==> src/rtl/mips_cpu_pkg.sv <==
// Types and constants shared across the MIPS pipeline stages.
package mips_cpu_pkg;

   typedef logic [31:0] reg_t;
   typedef logic [4:0]  reg_addr_t;

   typedef enum logic [2:0] {
      LD_NONE = 3'd0,
      LD_B    = 3'd1,
      LD_BU   = 3'd2,
      LD_H    = 3'd3,
      LD_HU   = 3'd4,
      LD_W    = 3'd5
   } ld_op_t;

   localparam reg_addr_t REG_NOP = 5'd0;
   localparam reg_t      ZERO    = 32'h0000_0000;

   typedef struct packed {
      logic      wreg;
      reg_addr_t wd;
      reg_t      wdata;
      ld_op_t    ld_op;
      logic [1:0] byte_off;
      reg_t      rdata;
      logic      whilo;
      reg_t      hi;
      reg_t      lo;
   } memwb_t;

   localparam memwb_t MEMWB_BUBBLE = '{
      wreg: 1'b0, wd: REG_NOP, wdata: ZERO, ld_op: LD_NONE,
      byte_off: 2'b00, rdata: ZERO, whilo: 1'b0, hi: ZERO, lo: ZERO
   };

endpackage

==> src/rtl/wb_stage_load_ext.sv <==
// Load-data alignment and extension for the write-back port (little-endian lanes).
module load_ext
   import mips_cpu_pkg::*;
(
   input  ld_op_t     ld_op_i,
   input  logic [1:0] byte_off_i,
   input  reg_t       rdata_i,
   input  reg_t       wdata_i,
   output reg_t       rfwd_o
);

   logic [7:0]  byte_v;
   logic [15:0] half_v;

   always_comb begin
      byte_v = 8'h00;
      case (byte_off_i)
         2'd0: byte_v = rdata_i[7:0];
         2'd1: byte_v = rdata_i[15:8];
         2'd2: byte_v = rdata_i[23:16];
         2'd3: byte_v = rdata_i[31:24];
         default: byte_v = 8'h00;
      endcase
      // Halfword misalignment traps upstream, so only bit 1 picks the half.
      half_v = byte_off_i[1] ? rdata_i[31:16] : rdata_i[15:0];
   end

   always_comb begin
      rfwd_o = wdata_i;
      case (ld_op_i)
         LD_B:    rfwd_o = {{24{byte_v[7]}}, byte_v};
         LD_BU:   rfwd_o = {24'h0, byte_v};
         LD_H:    rfwd_o = {{16{half_v[15]}}, half_v};
         LD_HU:   rfwd_o = {16'h0, half_v};
         LD_W:    rfwd_o = rdata_i;
         default: rfwd_o = wdata_i;
      endcase
   end

endmodule

==> src/rtl/wb_stage.sv <==
// MEM/WB pipeline register, register-file write port and architectural HI/LO.
module wb_stage
   import mips_cpu_pkg::*;
(
   input  logic       cpu_clk_50M,
   input  logic       cpu_rst,
   input  logic       stall,
   input  logic       flush,
   input  logic       mem_wreg,
   input  reg_addr_t  mem_wd,
   input  reg_t       mem_wdata,
   input  ld_op_t     mem_ld_op,
   input  logic [1:0] mem_byte_off,
   input  reg_t       mem_rdata,
   input  logic       mem_whilo,
   input  reg_t       mem_hi,
   input  reg_t       mem_lo,
   output logic       rfwe,
   output reg_addr_t  rfwa,
   output reg_t       rfwd,
   output logic       wb_whilo,
   output reg_t       wb_hi,
   output reg_t       wb_lo,
   output reg_t       hi_o,
   output reg_t       lo_o
);

   memwb_t memwb_q, memwb_d;
   reg_t   hi_q, hi_d, lo_q, lo_d;

   always_comb begin
      memwb_d = memwb_q;
      if (flush) begin
         memwb_d = MEMWB_BUBBLE;
      end else if (!stall) begin
         memwb_d.wreg     = mem_wreg;
         memwb_d.wd       = mem_wd;
         memwb_d.wdata    = mem_wdata;
         memwb_d.ld_op    = mem_ld_op;
         memwb_d.byte_off = mem_byte_off;
         memwb_d.rdata    = mem_rdata;
         memwb_d.whilo    = mem_whilo;
         memwb_d.hi       = mem_hi;
         memwb_d.lo       = mem_lo;
      end
   end

   // A held request re-commits the same values during stall, which is harmless.
   always_comb begin
      hi_d = hi_q;
      lo_d = lo_q;
      if (memwb_q.whilo) begin
         hi_d = memwb_q.hi;
         lo_d = memwb_q.lo;
      end
   end

   always_ff @(posedge cpu_clk_50M) begin
      if (cpu_rst) begin
         memwb_q <= MEMWB_BUBBLE;
         hi_q    <= ZERO;
         lo_q    <= ZERO;
      end else begin
         memwb_q <= memwb_d;
         hi_q    <= hi_d;
         lo_q    <= lo_d;
      end
   end

   load_ext u_load_ext (
      .ld_op_i    (memwb_q.ld_op),
      .byte_off_i (memwb_q.byte_off),
      .rdata_i    (memwb_q.rdata),
      .wdata_i    (memwb_q.wdata),
      .rfwd_o     (rfwd)
   );

   assign rfwe     = memwb_q.wreg && (memwb_q.wd != REG_NOP);
   assign rfwa     = memwb_q.wd;
   assign wb_whilo = memwb_q.whilo;
   assign wb_hi    = memwb_q.hi;
   assign wb_lo    = memwb_q.lo;
   assign hi_o     = hi_q;
   assign lo_o     = lo_q;

endmodule

==> config.mk <==
export PLATFORM = ihp-sg13g2
export DESIGN_NAME = wb_stage
export DESIGN_NICKNAME = d
export VERILOG_FILES = /design/src/rtl/mips_cpu_pkg.sv /design/src/rtl/wb_stage_load_ext.sv /design/src/rtl/wb_stage.sv
export SDC_FILE = /design/constraint.sdc
export NUM_CORES = 1
export LEC_CHECK = 0
export BUFFER_PORTS_ARGS = -buffer_cell sg13g2_buf_1
export CAP_MARGIN = 20
export CORE_MARGIN = 30
export CORE_UTILIZATION = 45
export CTS_BUF_LIST = sg13g2_buf_4
export CTS_CLUSTER_DIAMETER = 50
export DETAILED_ROUTE_END_ITERATION = 10
export PLACE_DENSITY = 0.75
export SLEW_MARGIN = 20
export SYNTH_ARGS = -nofsm -noshare
export SYNTH_HDL_FRONTEND = slang
export SYNTH_SLANG_ARGS = --single-unit
==> constraint.sdc <==
create_clock -name cpu_clk_50M -period 0.8 [get_ports cpu_clk_50M]
set_input_delay 0.04 -clock cpu_clk_50M [delete_from_list [all_inputs] [get_ports cpu_clk_50M]]
set_output_delay 0.04 -clock cpu_clk_50M [all_outputs]
set_load 0.01 [all_outputs]
==> results.txt, run 1 <==
status: finished, violations left
failing checks: negative setup slack
DR iter-0 viols: 781
Setup crit end kind: output port
Top Layer Used: Metal5
Post-synth top flop: dfrbpq_1
initial antenna violation count: 0
Metal4 WL: 3305 um
r2r setup slk: -0.14 ns
P per Cell Area: 767.4 nW/um^2
fmax: 712.4 MHz
hpwl dp: 40610 um
max-fanout violation count: 0
Final Util: 69.01%
relative slew slack: 91.47%
Multi-input gate area: 7294 sq um
Metal2 WL: 31660 um
yosys warns: 1
Core ar.: 40770 sq um
H-tree depth: 3
Req. time, crit path: 0.76 ns
die footprint: 69590 sq um
Placement Setup Slack: -0.3008 ns
placed inst area: 23200 sq um
clock latency on the worst-skew pair: 0.38 ns
FF+latch area: 10140 sq um
WL/cell: 30.02 um
Synth area leader: dfrbpq_1
fillers: 1772
post-route ant nets: 0
Post-Syn Area: 18690 sq um
Area growth syn-to-layout: 50.57%
vias in the first global route: 10520
fin worst setup slack: -0.6037 ns
synth cell count leaders: 217 x a21oi_1, 216 x nand2_1, 214 x nand2b_1
fin crit share: 175.5%
largest net degree at the start of global routing: 9
total power: 21.59 mW
Final nets: 2064
row count: 53
measured slew at the worst slew-check pin: 0.2138 ns
setup TNS: -21.93 ns
first-pass GRT wire length: 79420 um
synth top area cells: dfrbpq_1 53%, a21oi_1 11%, nand2b_1 10%
Post-Layout Cell Count: 1945
design area: 28140 sq um
RSZ-0062 raised after global routing: true
vias per cell: 5.611
WL final: 58380 um
Netlist cell types: 31
TritonRoute pass-1 iters: 5
final hold violations: 0
share of cells above drive strength 1: 23.24%
Placer Congestion: 0.5765
Hold Slack: 0.1316 ns
Post-Synthesis Cells: 1162
Mapped Avg Cell Area: 16.08 sq um
Final Setup Violations: 91
antenna cells: 0
Peak VDD IR: 22160 uV
clk_skew: 0.01756 ns
Die Y: 263.8 um
HP Class: in2reg
Max Buffers Root-to-Sink: 3
Worst Path Class, Setup: reg2out
TritonCTS buffer count: 43
clock sink count: 204
TritonCTS clock tree: built
leakage: 1048 nW
#FFs+latches synth: 204
clk root buf: buf_4
register area share after synthesis: 53.48%
clk slew on worst S/H paths: 0.04 ns
IO Pins: 311
min Tclk post-route: 1.404 ns
Synth top area share: 53.48%
GRT overflow: 0
die extent in x: 263.8 um
count leader, synth: a21oi_1
max-cap violation count: 0
GRT Total Usage: 10.08%
max-slew violation count: 0
CP arrival: 1.36 ns
Starting Density: 45.83%
Placed Cells: 1708
crit path launch type: flop
Metal3 WL: 23400 um
port bufs: 310
vias: 10910
DRC violation count after routing: 0
CP max FO: 7
tap cell count: 0
[report_power, final]
group | internal, mW | switching, mW
sequential | 14.0 | 0.129
clock | 2.41 | 2.71
combinational | 1.29 | 1.01
total | 17.7 | 3.85
[cell usage in the layout (no fill, tap or decap), types with 2 or more instances in the layout]
master and n:
buf_1 274, nand2b_1 214, nand2_1 211, tiehi 204
a21oi_1 192, buf_2 152, dlygate4sd3_1 142, dfrbpq_1 126
dfrbpq_2 78, buf_4 73, buf_8 65, a21oi_2 26
and2_1 20, o21ai_1 19, a22oi_1 17, buf_16 17
nand2_2 16, nand3_1 14, mux2_1 10, nor2b_1 9
a221oi_1 9, inv_1 9, a21o_1 8, inv_4 8
nand4_1 7, inv_2 6, nor2b_2 3, mux2_2 3
or2_1 3, nor3_2 2, nand3b_1 2
[registers in the layout, indices dropped and copies added (netlist names)]
| register | count |
|---|---|
| hi_o | 32 |
| lo_o | 32 |
| memwb_q | 70 |
| rfwa | 5 |
| wb_hi | 32 |
| wb_lo | 32 |
| wb_whilo | 1 |
[critical path, stage by stage (launching register included)]
cell and delay, ns:
dfrbpq_2 0.22, buf_8 0.09, nand3b_1 0.15, o21ai_1 0.10, buf_4 0.16, nand3_1 0.10
nand4_1 0.07, buf_2 0.11
[cells by family after synthesis]
family	count (synthesis)	synth area share [%]
AND/OR/NAND/NOR	504	22.68
other	1	0.03884
flip-flops	204	53.48
XOR/XNOR	1	0.07767
buffers and inverters	166	8.398
multiplexers	14	1.495
AO/OA/AOI/OAI	272	13.83
[routing by layer]
metal   vias up  GRT usage [%]
Metal4        2         0.4539
Metal5        -              0
Metal2     5204          26.18
Metal3      443          14.92
Metal1     5265              -
[path summary, 6_finish.rpt]
path / from / end / cells after the start
worst max register to register: wb_whilo$_SDFFE_PP0N_ / lo_o[19]$_SDFFE_PP0P_ / 7
worst max-delay path: memwb_q[99]$_SDFFE_PP0N_ / rfwd[7] / 7
worst min register to register: memwb_q[123]$_SDFFE_PP0N_ / memwb_q[123]$_SDFFE_PP0N_ / 2
worst min-delay path: stall / memwb_q[115]$_SDFFE_PP0N_ / 4
[layout make-up]
cell class	count	area share [%]
flip-flops and latches	204	36.02
repair buffers	674	29.63
multi-input cells	791	25.92
tie cells	204	5.261
clock buffers	49	2.528
clock inverters	21	0.5932
inverters	2	0.04514
[repair_timing]
item,in CTS,in global routing
hold buffers,142,0
cloned,0,0
gates resized for setup,74,270
setup buffers,10,16
pin swaps,39,52
hold endpoints to repair,141,0
endpoints found under the setup margin,42,210
Note: power is estimated with default switching activity, not from simulation.
==> run 2: changes to the inputs <==
--- a/config.mk
+++ b/config.mk
@@ -12,8 +12,9 @@
 export CTS_BUF_LIST = sg13g2_buf_4
 export CTS_CLUSTER_DIAMETER = 50
 export DETAILED_ROUTE_END_ITERATION = 10
-export PLACE_DENSITY = 0.75
+export PLACE_DENSITY = 0.74
 export SLEW_MARGIN = 20
 export SYNTH_ARGS = -nofsm -noshare
 export SYNTH_HDL_FRONTEND = slang
+export SYNTH_HIERARCHICAL = 1
 export SYNTH_SLANG_ARGS = --single-unit
==> run 2 against run 1 <==
  * The run still ends with negative setup slack unresolved
  * Clock skew grew 0.0015 ns
  * Flip-flop and latch count is the same
  * Core utilization shrank 1.8 points
  * Worst setup slack lost 0.11 ns
  * Die area grew 3.8%
  * Synthesized area grew 4.9%
  * Synthesized cell count grew 1.5%
  * Clock power grew 1%
  * Non-clock buffer count grew 40
==> results.txt, run 2 <==
CP arrival: 1.47 ns
status: finished, violations left
commonest non-fill, non-tap cells in the layout: 293 x buf_1, 210 x nand2b_1, 209 x nand2_1, 204 x tiehi, 164 x buf_2
H-tree depth: 3
clk root buf: buf_4
Placed Cells: 1756
reg-to-reg startpoint: wb_whilo$_SDFFE_PP0N_
fin worst setup slack: -0.7092 ns
Post-synth top flop: dfrbpq_1
hpwl dp: 42320 um
vias per cell: 5.587
Post-Layout Cell Count: 2006
TritonRoute pass-1 iters: 5
relative slew slack: 91.06%
WL final: 59400 um
fmax: 662.6 MHz
Synth area leader: dfrbpq_1
GRT Total Usage: 9.820%
clock latency on the worst-skew pair: 0.38 ns
CP max FO: 6
Area growth syn-to-layout: 48.41%
HP Class: in2reg
register area share after synthesis: 50.98%
antenna cells: 0
fillers: 1940
TritonCTS clock tree: built
clk_skew: 0.01911 ns
IO Pins: 311
leakage: 1156 nW
Placement Setup Slack: -0.2969 ns
Synth top area share: 50.98%
GRT overflow: 0
P per Cell Area: 750.5 nW/um^2
share of cells above drive strength 1: 27.97%
row count: 55
count leader, synth: nand2_1
worst flop-to-flop path endpoint: lo_o[28]$_SDFFE_PP0P_
Post-Synthesis Cells: 1179
RSZ-0062 raised after global routing: true
Core ar.: 43310 sq um
simple-gate area share of the yosys netlist: 21.03%
DR iter-0 viols: 835
Placer Congestion: 0.6016
Peak VDD IR: 19740 uV
commonest non-fill, non-tap cell in the layout: buf_1
Starting Density: 45.27%
#FFs+latches synth: 204
WL/cell: 29.61 um
tap cell count: 0
yosys warns: 4
port bufs: 310
clk slew on worst S/H paths: 0.05 ns
failing checks: negative setup slack
synth cell count leaders: 224 x nand2_1, 212 x nand2b_1, 204 x dfrbpq_1
XOR/XNOR Fraction of Synth Area: 0.07404%
register name with the most flops: memwb_q
main combinational cell family by area after synthesis: simple AND/OR/NAND/NOR gates
placed inst area: 24120 sq um
DRC violation count after routing: 0
largest net degree at the start of global routing: 9
Mapped Avg Cell Area: 16.63 sq um
TritonCTS buffer count: 42
fin crit share: 188.7%
Worst Path Class, Setup: reg2out
measured slew at the worst slew-check pin: 0.2242 ns
max FFs per register: 70
Max Buffers Root-to-Sink: 3
design area: 29100 sq um
mux cell area share after synthesis: 0.6571%
max-fanout violation count: 0
die extent in x: 268.7 um
vias in the first global route: 10530
Die Y: 268.7 um
Worst Reg-to-Reg Cells: 6
initial antenna violation count: 0
Post-Syn Area: 19600 sq um
Worst Hold End: wb_lo[27]$_SDFFE_PP0N_
Netlist cell types: 32
Final Setup Violations: 73
post-route ant nets: 0
die footprint: 72210 sq um
vias: 11210
Final nets: 2123
crit path launch type: flop
post-synthesis compound-gate area fraction: 17.59%
Hold Crit Depth: 4
hold path startpoint: flush
min Tclk post-route: 1.509 ns
max-slew violation count: 0
r2r setup slk: -0.05 ns
first-pass GRT wire length: 81190 um
final hold violations: 0
synth top area cells: dfrbpq_1 51%, nand2b_1 9.8%, nand2_1 8.3%
clock sink count: 204
max-cap violation count: 0
Req. time, crit path: 0.76 ns
Setup crit end kind: output port
[run 2: cell types whose count changed after synthesis, moves of 8 or more]
cell	before	now
a21oi_1	217	115
a21oi_2	1	100
buf_1	127	82
buf_4	6	29
o21ai_1	19	36
buf_2	20	31
inv_1	2	13
nand2_2	11	0
a22oi_1	17	27
buf_8	6	16
nand2b_2	0	10
nand2_1	216	224
nand3_1	14	6
[run 2: cell type report]
| type | count | area, sq um | area share [%] |
|---|---|---|---|
| sequential | 204 | 10120 | 34.80 |
| clock buffer | 49 | 711.2 | 2.445 |
| timing repair buffer | 714 | 8655 | 29.75 |
| inverter | 14 | 79.83 | 0.2744 |
| clock inverter | 22 | 177.8 | 0.6111 |
| multi-input combinational | 799 | 7867 | 27.04 |
| tie | 204 | 1481 | 5.089 |
[run 2: cells by family after synthesis]
| family | Yosys count |
|---|---|
| multiplexers | 6 |
| XOR/XNOR | 1 |
| buffers and inverters | 175 |
| other | 1 |
| flip-flops | 204 |
| AND/OR/NAND/NOR | 490 |
| AO/OA/AOI/OAI | 302 |
[run 2: how the worst max path moves through the flow]
stage                              start       end  slack [ns]  depth (start not counted)
2_1_floorplan   memwb_q[98]$_SDFFE_PP0N_  rfwd[17]       -0.14                          7
5_1_grt         memwb_q[99]$_SDFFE_PP0N_   rfwd[4]       -0.80                          7
4_1_cts         memwb_q[99]$_SDFFE_PP0N_  rfwd[24]       -0.66                          7
3_5_place_dp   memwb_q[100]$_SDFFE_PP0N_  rfwd[15]       -0.30                          7
6_report        memwb_q[99]$_SDFFE_PP0N_   rfwd[4]       -0.71                          7
3_3_place_gp   memwb_q[100]$_SDFFE_PP0N_   rfwd[5]       -0.24                          6
[run 2: metrics by stage]
step	total power [mW]	TNS [ns]	hold WS [ns]	utilization [%]
after floorplan	15.33	-2.187	0.1522	-
after global placement	15.99	-8.072	0.2147	55.68
after detailed placement	16.03	-10.81	0.2184	55.70
after CTS	21.53	-20.52	0.003631	64.28
after global routing	22.45	-25.73	0.02888	67.18
final	21.84	-20.61	0.02387	67.18
[run 2: per-layer routing]
layer / GRT usage (%) / vias up / routed length [um] / part of all wire, %
Metal5: 0 / - / 57 / 0.096
Metal3: 15.03 / 537 / 25050 / 42
Metal4: 0.3683 / 8 / 3844 / 6.5
Metal1: - / 5432 / - / -
Metal2: 24.95 / 5231 / 30440 / 51
[run 2: what timing repair did]
| item | 4_1_cts | 5_1_grt |
|---|---|---|
| gates cloned | 0 | 0 |
| resized for setup | 96 | 260 |
| hold buffers | 141 | 0 |
| setup buffers | 13 | 29 |
| endpoints found under the setup margin | 42 | 197 |
| pin swaps | 38 | 36 |
| hold endpoints to repair | 144 | 0 |
[run 2: worst max-delay path, stage by stage, from the launching register on]
cell and delay (ns):
dfrbpq_2 0.21, buf_2 0.09, xor2_1 0.11, and3_2 0.14, buf_1 0.08, a221oi_1 0.22
o21ai_1 0.11, buf_2 0.12
[run 2: power breakdown]
group,internal [mW],switching (mW)
sequential,14.0,0.137
clock,2.42,2.77
combinational,1.37,1.10
==> run 3: changes to the inputs <==
--- a/config.mk
+++ b/config.mk
@@ -12,7 +12,7 @@
 export CTS_BUF_LIST = sg13g2_buf_4
 export CTS_CLUSTER_DIAMETER = 50
 export DETAILED_ROUTE_END_ITERATION = 10
-export PLACE_DENSITY = 0.74
+export PLACE_DENSITY = 0.8
 export SLEW_MARGIN = 20
 export SYNTH_ARGS = -nofsm -noshare
 export SYNTH_HDL_FRONTEND = slang
==> run 3 against run 2 <==
  * The flow still finishes with violations (negative setup slack)
  * Combinational power is 2% higher
  * Fmax is 1.4% higher
  * Clock skew is 0.012 ns higher
  * Register-to-register slack hardly changed
  * Worst setup slack better by 0.021 ns
  * Cell area is 0.23% higher
  * Cell count is 0.70% higher
  * Largest power group unchanged
==> results.txt, run 3 (synthesis gave the netlist of run 2 again) <==
status: finished, violations left
failing checks: negative setup slack
Core ar.: 43310 sq um
fillers: 1791
commonest non-fill, non-tap cell in the layout: buf_1
Max Buffers Root-to-Sink: 3
Starting Density: 45.27%
vias per cell: 6.092
crit path launch type: flop
relative slew slack: 92.24%
CP arrival: 1.45 ns
IO Pins: 311
fin crit share: 186.1%
max FFs per register: 70
FF+latch area: 10160 sq um
GRT Total Usage: 10.57%
placed inst area: 24020 sq um
antenna cells: 0
vias: 12310
Multi-input gate area: 7855 sq um
Internal Power: 17.80 mW
clk slew on worst S/H paths: 0.06 ns
part of the power in registers: 64.4%
Area growth syn-to-layout: 48.76%
Peak VDD IR: 10810 uV
r2r setup slk: -0.06 ns
Final Setup Violations: 62
share of cells above drive strength 1: 28.37%
NetSw: 4.234 mW
Setup crit end kind: output port
max-fanout violation count: 0
initial antenna violation count: 0
RSZ-0062 raised after global routing: true
die extent in x: 268.7 um
port bufs: 310
leakage: 1181 nW
Placed Cells: 1753
GRT overflow: 0
DR iter-0 viols: 1338
Final nets: 2138
TritonRoute pass-1 iters: 8
clock latency on the worst-skew pair: 0.39 ns
measured slew at the worst slew-check pin: 0.1945 ns
Worst Path Class, Setup: reg2out
Post-Layout Cell Count: 2020
Req. time, crit path: 0.76 ns
WL final: 69450 um
Sw Share: 19.21%
Final Util: 67.34%
die footprint: 72210 sq um
post-route ant nets: 0
largest net degree at the start of global routing: 9
fin worst setup slack: -0.6885 ns
Comb pwr share: 11.5%
commonest non-fill, non-tap cells in the layout: 311 x buf_1, 211 x nand2_1, 207 x nand2b_1, 204 x tiehi, 160 x buf_2
max-slew violation count: 0
DRC violation count after routing: 0
P per Cell Area: 755.7 nW/um^2
H-tree depth: 3
clock share of power: 24.1%
row count: 55
TritonCTS buffer count: 43
hpwl dp: 43120 um
Placer Congestion: 0.6057
HP Class: in2reg
clk_skew: 0.03085 ns
vias in the first global route: 10900
clk root buf: buf_4
Die Y: 268.7 um
register name with the most flops: memwb_q
TritonCTS clock tree: built
min Tclk post-route: 1.489 ns
max-cap violation count: 0
first-pass GRT wire length: 86570 um
design area: 29160 sq um
CP max FO: 7
clock sink count: 204
fmax: 671.8 MHz
WL/cell: 34.38 um
final hold violations: 0
tap cell count: 0
[run 3: metrics by stage]
stage | setup slack (ns) | hold slack (ns) | total power [mW] | setup TNS (ns)
final | -0.6885 | 0.1356 | 22.04 | -20.04
after global routing | -0.7790 | 0.1237 | 22.56 | -25.06
after CTS | -0.6303 | 0.09202 | 21.47 | -19.02
after detailed placement | -0.2736 | 0.2189 | 16.01 | -10.85
after global placement | -0.1988 | 0.2139 | 15.97 | -11.07
after floorplan | -0.1377 | 0.1522 | 15.33 | -2.187
[run 3: area by class of cell]
type,count,area share [%]
flip-flops and latches,204,34.84
inverters,14,0.3111
multi-input cells,799,26.93
repair buffers,728,29.81
clock inverters,22,0.5911
clock buffers,49,2.439
tie cells,204,5.077
[run 3: path summary, 6_finish.rpt]
kind                                                from                endpoint  depth (start not counted)
worst max-delay path            memwb_q[99]$_SDFFE_PP0N_                rfwd[27]                          8
worst min-delay path                               stall  wb_lo[19]$_SDFFE_PP0N_                          4
worst max register to register     wb_whilo$_SDFFE_PP0N_   hi_o[29]$_SDFFE_PP0P_                          6
worst min register to register     hi_o[14]$_SDFFE_PP0P_   hi_o[14]$_SDFFE_PP0P_                          2
[run 3: worst max-delay path: stages, from the launching register on]
cell,delay (ns)
dfrbpq_2,0.24
buf_1,0.09
nor3_2,0.16
buf_8,0.13
buf_8,0.08
nand2_1,0.08
o21ai_1,0.08
nand2b_2,0.14
buf_8,0.08
[run 3: power groups by stage]
| stage | clock network (mW) | logic (mW) | registers [mW] |
|---|---|---|---|
| 2_1_floorplan | 0 | 1.05 | 14.3 |
| 3_3_place_gp | 0 | 1.65 | 14.3 |
| 3_5_place_dp | 0 | 1.68 | 14.3 |
| 4_1_cts | 5.13 | 2.20 | 14.1 |
| 5_1_grt | 5.69 | 2.69 | 14.2 |
| 6_report | 5.31 | 2.53 | 14.2 |
[run 3: per-layer routing]
| layer | vias to the layer above | wire length [um] | track usage (%) |
|---|---|---|---|
| Metal3 | 961 | 27750 | 15.41 |
| Metal5 | - | 167 | 0 |
| Metal4 | 22 | 7637 | 0.8020 |
| Metal1 | 5439 | - | - |
| Metal2 | 5884 | 33890 | 27.43 |
[run 3: what timing repair did]
action	4_1_cts	5_1_grt
setup endpoints to repair	40	204
setup buffers	12	45
gates resized for setup	88	272
hold buffers	142	0
gates cloned	0	0
pin swaps	24	10
endpoints found under the hold margin	142	0
